**src/rtl/pc_sequencer.sv**
```systemverilog
// Fetch PC sequencer: sequential fetch, stall hold and prioritised redirects with a pending slot.
// Optional performance counters are enabled by defining PC_SEQ_PERF_EN.
module pc_sequencer #(
    parameter logic [29:0] RESET_PC = 30'h00000C00,
    parameter logic [29:0] EXC_PC   = 30'h00001060
) (
    input  logic        clk,
    input  logic        rst,
    input  logic        if_ready,
    input  logic        id_stall,
    input  logic        redir_valid,
    input  logic [29:0] redir_pc,
    input  logic        exc_req,
    input  logic        eret_req,
    input  logic [29:0] epc,
    output logic [29:0] pc,
    output logic        pc_valid,
    output logic        flush_if,
    output logic        redir_pend
`ifdef PC_SEQ_PERF_EN
   ,output logic [31:0] perf_redir,
    output logic [31:0] perf_stall
`endif
);

    localparam int unsigned PC_W  = 30;
    localparam int unsigned CNT_W = 32;

    typedef enum logic [1:0] {
        RUN    = 2'd0,
        HOLD   = 2'd1,
        PEND   = 2'd2,
        BUBBLE = 2'd3
    } state_e;

    state_e            state_q, state_d;
    logic [PC_W-1:0]   pc_q, pc_d;
    logic [PC_W-1:0]   pend_pc_q, pend_pc_d;
    logic              pc_valid_q, pc_valid_d;
    logic              flush_if_q, flush_if_d;
    logic              redir_pend_q, redir_pend_d;
    logic              src_valid;
    logic [PC_W-1:0]   src_pc;

    // Highest-priority redirect source; only exceptions are accepted during the bubble.
    always_comb begin
        src_valid = exc_req;
        if (state_q != BUBBLE) begin
            src_valid = exc_req | eret_req | redir_valid;
        end
        if (exc_req) begin
            src_pc = EXC_PC;
        end else if (eret_req) begin
            src_pc = epc;
        end else begin
            src_pc = redir_pc;
        end
    end

    always_comb begin
        state_d    = state_q;
        pc_d       = pc_q;
        pend_pc_d  = pend_pc_q;
        flush_if_d = 1'b0;
        case (state_q)
            RUN, HOLD: begin
                if (src_valid) begin
                    if (if_ready) begin
                        pc_d       = src_pc;
                        flush_if_d = 1'b1;
                        state_d    = BUBBLE;
                    end else begin
                        pend_pc_d  = src_pc;
                        state_d    = PEND;
                    end
                end else if (id_stall) begin
                    state_d = HOLD;
                end else begin
                    state_d = RUN;
                    if (if_ready) begin
                        pc_d = pc_q + PC_W'(1);
                    end
                end
            end
            PEND: begin
                // A late exception supersedes the captured target; other sources are dropped.
                if (if_ready) begin
                    pc_d       = exc_req ? EXC_PC : pend_pc_q;
                    flush_if_d = 1'b1;
                    state_d    = BUBBLE;
                end else if (exc_req) begin
                    pend_pc_d = EXC_PC;
                end
            end
            BUBBLE: begin
                if (src_valid) begin
                    if (if_ready) begin
                        pc_d       = src_pc;
                        flush_if_d = 1'b1;
                        state_d    = BUBBLE;
                    end else begin
                        pend_pc_d  = src_pc;
                        state_d    = PEND;
                    end
                end else begin
                    state_d = RUN;
                end
            end
            default: state_d = BUBBLE;
        endcase
        pc_valid_d   = (state_d != BUBBLE);
        redir_pend_d = (state_d == PEND);
    end

    always_ff @(posedge clk) begin
        if (rst) begin
            state_q      <= BUBBLE;
            pc_q         <= RESET_PC;
            pend_pc_q    <= '0;
            pc_valid_q   <= 1'b0;
            flush_if_q   <= 1'b0;
            redir_pend_q <= 1'b0;
        end else begin
            state_q      <= state_d;
            pc_q         <= pc_d;
            pend_pc_q    <= pend_pc_d;
            pc_valid_q   <= pc_valid_d;
            flush_if_q   <= flush_if_d;
            redir_pend_q <= redir_pend_d;
        end
    end

    assign pc         = pc_q;
    assign pc_valid   = pc_valid_q;
    assign flush_if   = flush_if_q;
    assign redir_pend = redir_pend_q;

`ifdef PC_SEQ_PERF_EN
    logic [CNT_W-1:0] perf_redir_q, perf_redir_d;
    logic [CNT_W-1:0] perf_stall_q, perf_stall_d;

    // Saturating counters: accepted redirects at the load edge, and held cycles.
    always_comb begin
        perf_redir_d = perf_redir_q;
        perf_stall_d = perf_stall_q;
        if (flush_if_d && (perf_redir_q != {CNT_W{1'b1}})) begin
            perf_redir_d = perf_redir_q + CNT_W'(1);
        end
        if (((state_q == HOLD) || (state_q == PEND)) && (perf_stall_q != {CNT_W{1'b1}})) begin
            perf_stall_d = perf_stall_q + CNT_W'(1);
        end
    end

    always_ff @(posedge clk) begin
        if (rst) begin
            perf_redir_q <= '0;
            perf_stall_q <= '0;
        end else begin
            perf_redir_q <= perf_redir_d;
            perf_stall_q <= perf_stall_d;
        end
    end

    assign perf_redir = perf_redir_q;
    assign perf_stall = perf_stall_q;
`endif

endmodule

```
**config.mk**
```make
export PLATFORM = ihp-sg13g2
export DESIGN_NAME = pc_sequencer
export DESIGN_NICKNAME = d
export VERILOG_FILES = /design/src/rtl/pc_sequencer.sv
export SDC_FILE = /design/constraint.sdc
export NUM_CORES = 1
export LEC_CHECK = 0
export BUFFER_PORTS_ARGS = -buffer_cell sg13g2_buf_1
export CORE_MARGIN = 24
export CORE_UTILIZATION = 35
export CTS_BUF_LIST = sg13g2_buf_8 sg13g2_buf_16
export CTS_CLUSTER_SIZE = 7
export DETAILED_ROUTE_END_ITERATION = 8
export HOLD_SLACK_MARGIN = 0.05
export SLEW_MARGIN = 15
export SYNTH_ARGS = -nofsm -noshare
export SYNTH_HDL_FRONTEND = slang
export SYNTH_SLANG_ARGS = --single-unit
```
**constraint.sdc**
```tcl
create_clock -name clk -period 2.5 [get_ports clk]
set_clock_uncertainty 0.2 [all_clocks]
set_input_delay 0.25 -clock clk [delete_from_list [all_inputs] [get_ports clk]]
set_output_delay 0.25 -clock clk [all_outputs]
set_load 0.02 [all_outputs]
```
==> impl_metrics.csv, run 1 <==
group,metric,value,unit
outcome,outcome,"complete, but fails checks",
outcome,violations,"max-fanout violations",
min_path,hold_depth,5,
finish,drive_above_1_share,3.496,%
placement,portBuffers,99,
cts,cts-root-buf,"buf_8",
route,drtAntennaViolNets,0,
finish,final_area,0.01030,sq mm
critical_path,cp-end-kind,"flip-flop",
critical_path,worstPathMaxFanout,8,
synth,synth_comb_area_leader,"simple AND/OR/NAND/NOR gates",
finish,diodes,0,
sta,slew_headroom,82.59,%
critical_path,setup.worst_path.start,"pc[0]",
global_route,grt_pass1_wl,33050,um
finish,final_nets,855,
cts,insertion_delay,0.30,ns
floorplan,dieArea,0.04152,sq mm
global_route,antenna_found_initial,0,
synth,seq_area_frac_synth,37.51,%
sta,worst_slack,0.5155,ns
synth,yosysTopAreaCellShare,37.51,%
power_and_ir_drop,vdd_drop_max,8.077,mV
synth,synth_top_area_cell,"dfrbpq_1",
critical_path,reg2reg_to,"pc[27]",
floorplan,fp.dieH,203.8,um
route,wl_per_cell,26.98,um
floorplan,num_io_pins,100,
sta,drv_fanout,1,
placement,place.gp.congestion,0.5226,
sta,max_freq,503.9,MHz
cts,path_clk_slew,0.03,ns
cts,cts_max_level,4,
critical_path,r2r_slack,0.52,ns
critical_path,worst_setup_path_start_kind,"flip-flop",
synth,synth.most_common_cell,"dfrbpq_1",
synth,ys_warn_count,1,
cts,clockBufferDepth,2,
sta,fin_setup_tns,0,ns
synth,syn-cell-area,0.008491,sq mm
route,routed_wl,21610,um
synth,synthSimpleGateAreaFrac,26.29,%
min_path,hold_path_class,"input port to flip-flop",
sta,drv_slew,0,
placement,dp_hpwl,17110,um
finish,seqCellArea,0.003184,sq mm
finish,area_growth,21.33,%
cts,cts_buffers,17,
finish,multi_input_area,0.004514,sq mm
global_route,first_global_vias,4918,
cts,cts_setup_buffers,0,
synth,synth_cell_types,35,
sta,hold_viol,0,
power_and_ir_drop,power-per-cell-area,313.9,mW/mm^2
global_route,grt_max_degree,17,
critical_path,cp.required,2.46,ns
sta,rsz0062_at_grt,"no",
floorplan,initial_core_util,36.11,%
cts,cts_repair_resize_count,0,
route,drc,0,
min_path,hold_end,"pend_pc_q[7]",
cts,cts_tree,"done",
critical_path,worst_r2r_path_depth,6,
placement,place_ws,0.5102,ns
power_and_ir_drop,leakagePower,0.8620,uW
global_route,grt_overflow,0,
critical_path,worstReg2RegStart,"pc[0]",
route,drt_iter0_drc,232,
synth,synth_compound_area_share,21.87,%
floorplan,die_width,203.8,um
route,firstDrtPassIters,4,
job,cap_viol_max_count,0,
synth,netlist_top_cells_count,"65 x dfrbpq_1, 60 x nand2_1, 59 x a21oi_1, 57 x o21ai_1, 53 x nor2_1",
cts,cts_hold_buf,2,
cts,clock-sinks,65,
global_route,track_usage,6.943,%
synth,synth.top_cells.by_area,"dfrbpq_1 38%, a21oi_1 6.3%, o21ai_1 6.1%, nand2_1 5.1%, nor2_1 4.5%",
floorplan,rows,40,
synth,yosys-mux-area-fraction,4.488,%
sta,worstMarginPinSlew,0.4365,ns
floorplan,num_tap_cells,0,
sta,final-setup-viol-count,0,
synth,synthesis.instances,600,
placement,post_dp_cell_area,0.009439,sq mm
floorplan,core_area,0.02351,sq mm
critical_path,path_class,"flip-flop to flip-flop",
route,vias_per_cell,5.945,
route,num_vias,4762,
min_path,hp-start,"epc[7]",
critical_path,worstPathArrival,1.94,ns
synth,ys_ff_latch,65,
sta,finalCriticalPeriod,1.985,ns
finish,final_util,43.81,%
synth,ys.flop_type,"dfrbpq_1",
finish,fill_cells,1519,
sta,finalCritPeriodShare,79.38,%
synth,synth-xor-area-share,0.5129,%
synth,synth.avg_cell_area,14.15,sq um
## sequential cells by signal (all words and copies together), names as in the netlist
signal      flops
flush_if        1
pc             30
pc_valid        1
pend_pc_q      30
redir_pend      1
state_q         2
## layer usage
layer	wire (um)	up-vias	track usage [%]
Metal1	-	2496	-
Metal2	11190	2133	16.83
Metal3	9732	129	11.39
Metal4	667	4	0.1265
Metal5	18	-	0
## stage by stage
step | hold WS, ns | std cells | power, uW
3_3_place_gp | 0.08866 | 767 | 1853
5_1_grt | 0.06955 | 801 | 3345
4_1_cts | 0.05397 | 801 | 3250
2_1_floorplan | 0.07117 | 664 | 1746
6_report | 0.06574 | 801 | 3234
3_5_place_dp | 0.09382 | 767 | 1853
## layout make-up
| class | instances | share of cell area (%) |
|---|---|---|
| flip-flops and latches | 65 | 30.91 |
| multi-input cells | 459 | 43.82 |
| clock buffers | 17 | 7.274 |
| clock inverters | 15 | 0.7925 |
| repair buffers | 166 | 11.89 |
| inverters | 14 | 0.7397 |
| tie cells | 65 | 4.579 |
## critical path, cell delays in order, from the launching register on
cell and delay, ns:
dfrbpq_1 0.27, nand4_1 0.42, nor4_2 0.29, nand4_1 0.27
xnor2_1 0.15, a21o_1 0.13, a221oi_1 0.12
## cell usage in the layout, fill, tap and decap left out, types with 21 or more instances in the layout
cell type | synthesis | layout
nand2b_1 | 33 | 33
inv_1 | 14 | 29
nand3_1 | 30 | 30
a221oi_1 | 21 | 21
buf_1 | 36 | 163
o21ai_1 | 57 | 57
nor2_1 | 53 | 53
tiehi | 1 | 65
mux2_1 | 21 | 21
nand2_1 | 60 | 60
a21oi_1 | 59 | 59
a22oi_1 | 32 | 32
dfrbpq_1 | 65 | 65
## worst max-delay path by stage
stage	depth (start not counted)	to
5_1_grt	6	pc[27]
3_5_place_dp	9	pc[14]
2_1_floorplan	8	pc[27]
6_report	6	pc[27]
4_1_cts	6	pc[27]
3_3_place_gp	8	pc[8]
## power by group
part / internal, uW / switching, uW
combinational: 125 / 215
sequential: 1470 / 36.4
clock: 974 / 413
total: 2570 / 665
## cells by family after synthesis
logic type	Yosys count
muxes	21
and+or+nand+nor	254
other	1
buffers and inverters	75
DFF	65
xor gates and xnor gates	3
AOI/OAI and AO/OA	181
Power figures use the tool's default switching activity.
==> run 2: changes to the inputs <==
==> constraint.sdc (replaced) <==
create_clock -name clk -period 1.8 [get_ports clk]
set_clock_uncertainty 0.2 [all_clocks]
set_input_delay 0.18 -clock clk [delete_from_list [all_inputs] [get_ports clk]]
set_output_delay 0.18 -clock clk [all_outputs]
set_load 0.02 [all_outputs]
==> run 2 against run 1 <==
Net effect:
- the run still ends with max-fanout violations unresolved
- hold slack got worse by 0.011 ns
- utilization grew 5.1 points
- clock-buffer cell count stayed put
- wire length is 7.0% higher
- final cell count grew 11%
- via count up 5.9%
- first-iteration DRC count increased by 12%
- setup slack got worse by 0.44 ns
- largest cell class unchanged
==> impl_metrics.csv, run 2 (synthesized netlist as in run 1, its figures left out) <==
group,metric,value,unit
critical_path,reg2reg_to,"pc[29]",
route,wl_metal4,978,um
sta,hold_viol,0,
finish,final_util,48.92,%
job,cap_viol_max_count,0,
power_and_ir_drop,vdd_drop_max,5.329,mV
global_route,grt_pass1_wl,36020,um
floorplan,num_tap_cells,0,
critical_path,slowest_delay,0.39,ns
critical_path,cp-end-kind,"flip-flop",
cts,cts_buffers,17,
cts,clockBufferDepth,2,
cts,insertion_delay,0.30,ns
critical_path,worst_r2r_path_depth,6,
min_path,hold_path_class,"input port to flip-flop",
placement,portBuffers,99,
route,wl_metal2,12010,um
finish,drive_above_1_share,5.524,%
route,vias_per_cell,5.687,
outcome,outcome,"complete, but fails checks",
critical_path,worstPathMaxFanout,7,
floorplan,rows,40,
placement,dp_hpwl,17690,um
sta,slew_headroom,84.79,%
outcome,violations,"max-fanout violations",
finish,diodes,0,
sta,finalCritPeriodShare,95.75,%
route,drc,0,
global_route,grt_overflow,0,
cts,path_clk_slew,0.03,ns
critical_path,crit_chain,"buf_1, buf_1, buf_1, mux2_1, dlygate4sd3_1, nor2_1, a21oi_1, and2_1, o21ai_1, a21oi_1",
cts,clock-sinks,65,
sta,drv_slew,0,
route,drt_iter0_drc,260,
critical_path,crit_family,"buffers and inverters",
sta,max_freq,580.2,MHz
critical_path,crit_end,"pc[5]",
route,wl_metal3,10120,um
global_route,grt_max_degree,17,
cts,cts_tree,"done",
floorplan,core_area,0.02351,sq mm
global_route,track_usage,7.566,%
critical_path,crit_top_cell,"buf_1",
power_and_ir_drop,leakagePower,0.8063,uW
sta,drv_fanout,1,
finish,layout_commonest_cell,"buf_1",
route,routed_wl,23130,um
sta,finalCriticalPeriod,1.723,ns
sta,worstMarginPinSlew,0.3813,ns
floorplan,dieArea,0.04152,sq mm
critical_path,worstPathArrival,1.69,ns
critical_path,cp.required,1.77,ns
cts,cts-root-buf,"buf_8",
power_and_ir_drop,power-per-cell-area,399.6,mW/mm^2
finish,final_nets,941,
floorplan,fp.dieH,203.8,um
critical_path,setup.worst_path.start,"eret_req",
placement,place.gp.congestion,0.5146,
critical_path,r2r_slack,0.15,ns
floorplan,num_io_pins,100,
sta,final-setup-viol-count,0,
route,wl_per_cell,26.07,um
sta,fin_setup_tns,0,ns
critical_path,slowest_stage,"dlygate4sd3_1",
finish,layout_common_cells,"173 x buf_1, 65 x dfrbpq_1, 65 x tiehi",
cts,cts_repair_resize_count,0,
finish,area_growth,35.47,%
floorplan,initial_core_util,36.11,%
cts,cts_max_level,4,
route,num_vias,5044,
global_route,first_global_vias,5285,
critical_path,path_class,"input port to flip-flop",
global_route,antenna_found_initial,0,
critical_path,worstReg2RegStart,"pc[15]",
route,drtAntennaViolNets,0,
floorplan,die_width,203.8,um
critical_path,path_depth,10,
route,firstDrtPassIters,4,
critical_path,worst_setup_path_start_kind,"input port",
critical_path,path_buf_inv,4,
sta,rsz0062_at_grt,"no",
## run 2: worst min path at each step
stage,start,end,slack [ns],depth (start not counted)
finish,redir_pc[8],pend_pc_q[8],0.05,5
CTS,redir_pc[8],pend_pc_q[8],0.06,5
global route,epc[8],pend_pc_q[8],0.06,5
floorplan,pend_pc_q[27],pend_pc_q[27],0.07,2
global placement,pend_pc_q[27],pend_pc_q[27],0.08,2
detailed placement,pend_pc_q[27],pend_pc_q[27],0.09,2
## run 2: cell type report
cell class	count	area [sq um]
clock inverter	15	81.65
sequential	65	3184
fill	1470	12010
inverter	14	76.20
clock buffer	17	749.3
tie	65	471.7
timing repair buffer	252	2426
multi-input combinational	459	4514
## run 2: timing repair
item	4_1_cts	5_1_grt
hold buffers	57	0
setup buffers	0	2
setup endpoints to repair	0	3
hold endpoints to repair	31	0
## run 2: power by group
part / internal, uW / switching (uW)
Sequential: 2040 / 36.7
Clock: 1350 / 576
Combinational: 262 / 328
## run 2: layer usage
metal,vias to the layer above,share of wire (%),track usage (%)
Metal4,3,4.2,0.07382
Metal2,2262,52,18.98
Metal3,113,44,11.96
Metal1,2666,-,-
Metal5,-,0.11,0
## run 2: worst register-to-register path: cells and delay by family, from the launching register on
kind / cells / stage delay [ns]
and+or+nand+nor: 4 / 0.90
AOI/OAI and AO/OA: 2 / 0.25
DFF: 1 / 0.18
## run 2: metrics by stage
| stage | instance area, sq um | setup slack, ns | std cells | total power, uW | hold WS, ns |
|---|---|---|---|---|---|
| 2_1_floorplan | 8956 | 0.1474 | 664 | 2425 | 0.07117 |
| 3_3_place_gp | 9718 | 0.08168 | 796 | 2592 | 0.08378 |
| 3_5_place_dp | 9718 | 0.06115 | 796 | 2594 | 0.08642 |
| 4_1_cts | 11480 | 0.07131 | 885 | 4622 | 0.06076 |
| 5_1_grt | 11500 | 0.01795 | 887 | 4762 | 0.05848 |
| 6_report | 11500 | 0.07652 | 887 | 4597 | 0.05445 |
==> run 3: changes to the inputs <==
--- a/config.mk
+++ b/config.mk
@@ -12,6 +12,7 @@
 export CTS_CLUSTER_SIZE = 7
 export DETAILED_ROUTE_END_ITERATION = 8
 export HOLD_SLACK_MARGIN = 0.05
+export PLACE_DENSITY = 0.6
 export SLEW_MARGIN = 15
 export SYNTH_ARGS = -nofsm -noshare
 export SYNTH_HDL_FRONTEND = slang
==> run 3 against run 2 <==
Net effect:
- the flow still finishes with violations (max-fanout violations)
- critical path depth is 2 lower
- fmax is 4.0% higher
- first-iteration DRC count is 2.7% higher
- via count is 3.5% higher
- final area is 0.22% higher
- sequential power hardly changed
- sequential share of layout area hardly changed
- die area stayed put
==> impl_metrics.csv, run 3 (synthesized netlist as in run 1, its figures left out) <==
group,metric,value,unit
global_route,track_usage,7.724,%
placement,dp_hpwl,18450,um
cts,cts_tree,"done",
sta,hold_viol,0,
route,drtAntennaViolNets,0,
placement,place.gp.congestion,0.5118,
cts,path_clk_slew,0.03,ns
min_path,hold_depth,5,
finish,final_util,49.03,%
sta,slew_headroom,87.88,%
finish,layout_commonest_cell,"buf_1",
cts,cts_buffers,17,
sta,max_freq,603.6,MHz
sta,finalCritPeriodShare,92.04,%
outcome,violations,"max-fanout violations",
finish,multi_input_area,0.004534,sq mm
floorplan,core_area,0.02351,sq mm
route,vias_per_cell,5.885,
floorplan,dieArea,0.04152,sq mm
route,drc,0,
critical_path,worst_r2r_path_depth,6,
finish,drive_above_1_share,5.975,%
power_and_ir_drop,vdd_drop_max,8.079,mV
critical_path,worst_setup_path_start_kind,"input port",
sta,final-setup-viol-count,0,
finish,area_growth,35.77,%
critical_path,crit_family,"buffers and inverters",
route,drt_iter0_drc,267,
critical_path,crit_top_cell,"buf_1",
power_and_ir_drop,totalPowerFinal,4608,uW
sta,hold_ws,0.07468,ns
critical_path,worstPathArrival,1.64,ns
min_path,hold_path_class,"input port to flip-flop",
route,routed_wl,23880,um
sta,fin_setup_tns,0,ns
critical_path,reg2reg_to,"pc[29]",
critical_path,r2r_slack,0.14,ns
cts,cts-root-buf,"buf_8",
critical_path,worstPathMaxFanout,8,
finish,seqCellArea,0.003186,sq mm
min_path,hp-start,"epc[6]",
critical_path,path_buf_inv,4,
route,wl_per_cell,26.92,um
route,firstDrtPassIters,4,
power_and_ir_drop,power-per-cell-area,399.7,mW/mm^2
critical_path,cp.required,1.78,ns
floorplan,fp.dieH,203.8,um
floorplan,initial_core_util,36.11,%
finish,fill_cells,1432,
critical_path,slowest_delay,0.34,ns
job,cap_viol_max_count,0,
cts,clock-sinks,65,
global_route,first_global_vias,5220,
floorplan,die_width,203.8,um
global_route,antenna_found_initial,0,
cts,cts_max_level,4,
route,num_vias,5220,
outcome,outcome,"complete, but fails checks",
critical_path,path_class,"input port to flip-flop",
sta,finalCriticalPeriod,1.657,ns
floorplan,rows,40,
global_route,grt_pass1_wl,36680,um
placement,portBuffers,99,
min_path,hold_end,"pend_pc_q[6]",
power_and_ir_drop,leakagePower,0.8085,uW
critical_path,slowest_stage,"dlygate4sd3_1",
global_route,grt_overflow,0,
sta,drv_slew,0,
sta,worstMarginPinSlew,0.3038,ns
critical_path,crit_chain,"dlygate4sd3_1, buf_1, buf_2, buf_1, mux2_1, a22oi_1, a21o_1, a21oi_1",
sta,rsz0062_at_grt,"no",
critical_path,cp-end-kind,"flip-flop",
global_route,grt_max_degree,17,
finish,diodes,0,
sta,drv_fanout,1,
floorplan,num_tap_cells,0,
floorplan,num_io_pins,100,
finish,final_nets,941,
critical_path,worstReg2RegStart,"pc[20]",
cts,insertion_delay,0.31,ns
finish,layout_common_cells,"174 x buf_1, 65 x tiehi, 64 x dfrbpq_1",
cts,clockBufferDepth,2,
[run 3: worst max path at each step]
| stage | from | to | slack (ns) | cells past startpoint |
|---|---|---|---|---|
| 2_1_floorplan | pc[1] | pc[27] | 0.15 | 8 |
| 3_3_place_gp | state_q[1] | pc[24] | 0.06 | 8 |
| 3_5_place_dp | state_q[1] | pc[23] | 0.05 | 8 |
| 4_1_cts | state_q[1] | pc[23] | 0.01 | 8 |
| 5_1_grt | eret_req | pc[5] | 0.03 | 10 |
| 6_report | if_ready | pc[23] | 0.14 | 8 |
[run 3: layout make-up]
type	count	share of cell area (%)
clock buffers	17	6.500
clock inverters	15	0.7082
inverters	14	0.6610
multi-input cells	459	39.33
repair buffers	252	21.07
flip-flops and latches	65	27.64
tie cells	65	4.092
[run 3: routing by layer]
metal / part of all wire [%] / up-vias / wire [um] / GRT usage (%)
Metal5: 0 / - / 0 / 0
Metal4: 3.6 / 0 / 850 / 0.03164
Metal3: 45 / 150 / 10640 / 12.38
Metal2: 52 / 2395 / 12390 / 19.20
Metal1: - / 2675 / - / -
[run 3: worst reg2reg max path, delay by kind of cell (launching register included)]
kind / cells / stage delay [ns]
compound gates: 2 / 0.25
flops: 1 / 0.23
simple gates: 4 / 0.86
[run 3: per-stage QoR]
stage	setup WS, ns	std cells	instance area, sq um
6_report	0.1432	887	11530
5_1_grt	0.03352	887	11530
4_1_cts	0.01223	883	11460
3_5_place_dp	0.05142	794	9694
3_3_place_gp	0.05654	794	9694
2_1_floorplan	0.1474	664	8956
[run 3: what timing repair did]
action,4_1_cts,5_1_grt
hold buffers,57,0
endpoints found under the hold margin,32,0
setup buffers,0,4
endpoints found under the setup margin,0,35
resized for setup,0,9
[run 3: power by group]
group | switching [uW] | internal [uW]
combinational | 332 | 266
sequential | 40.8 | 2040
clock | 572 | 1360
total | 945 | 3660
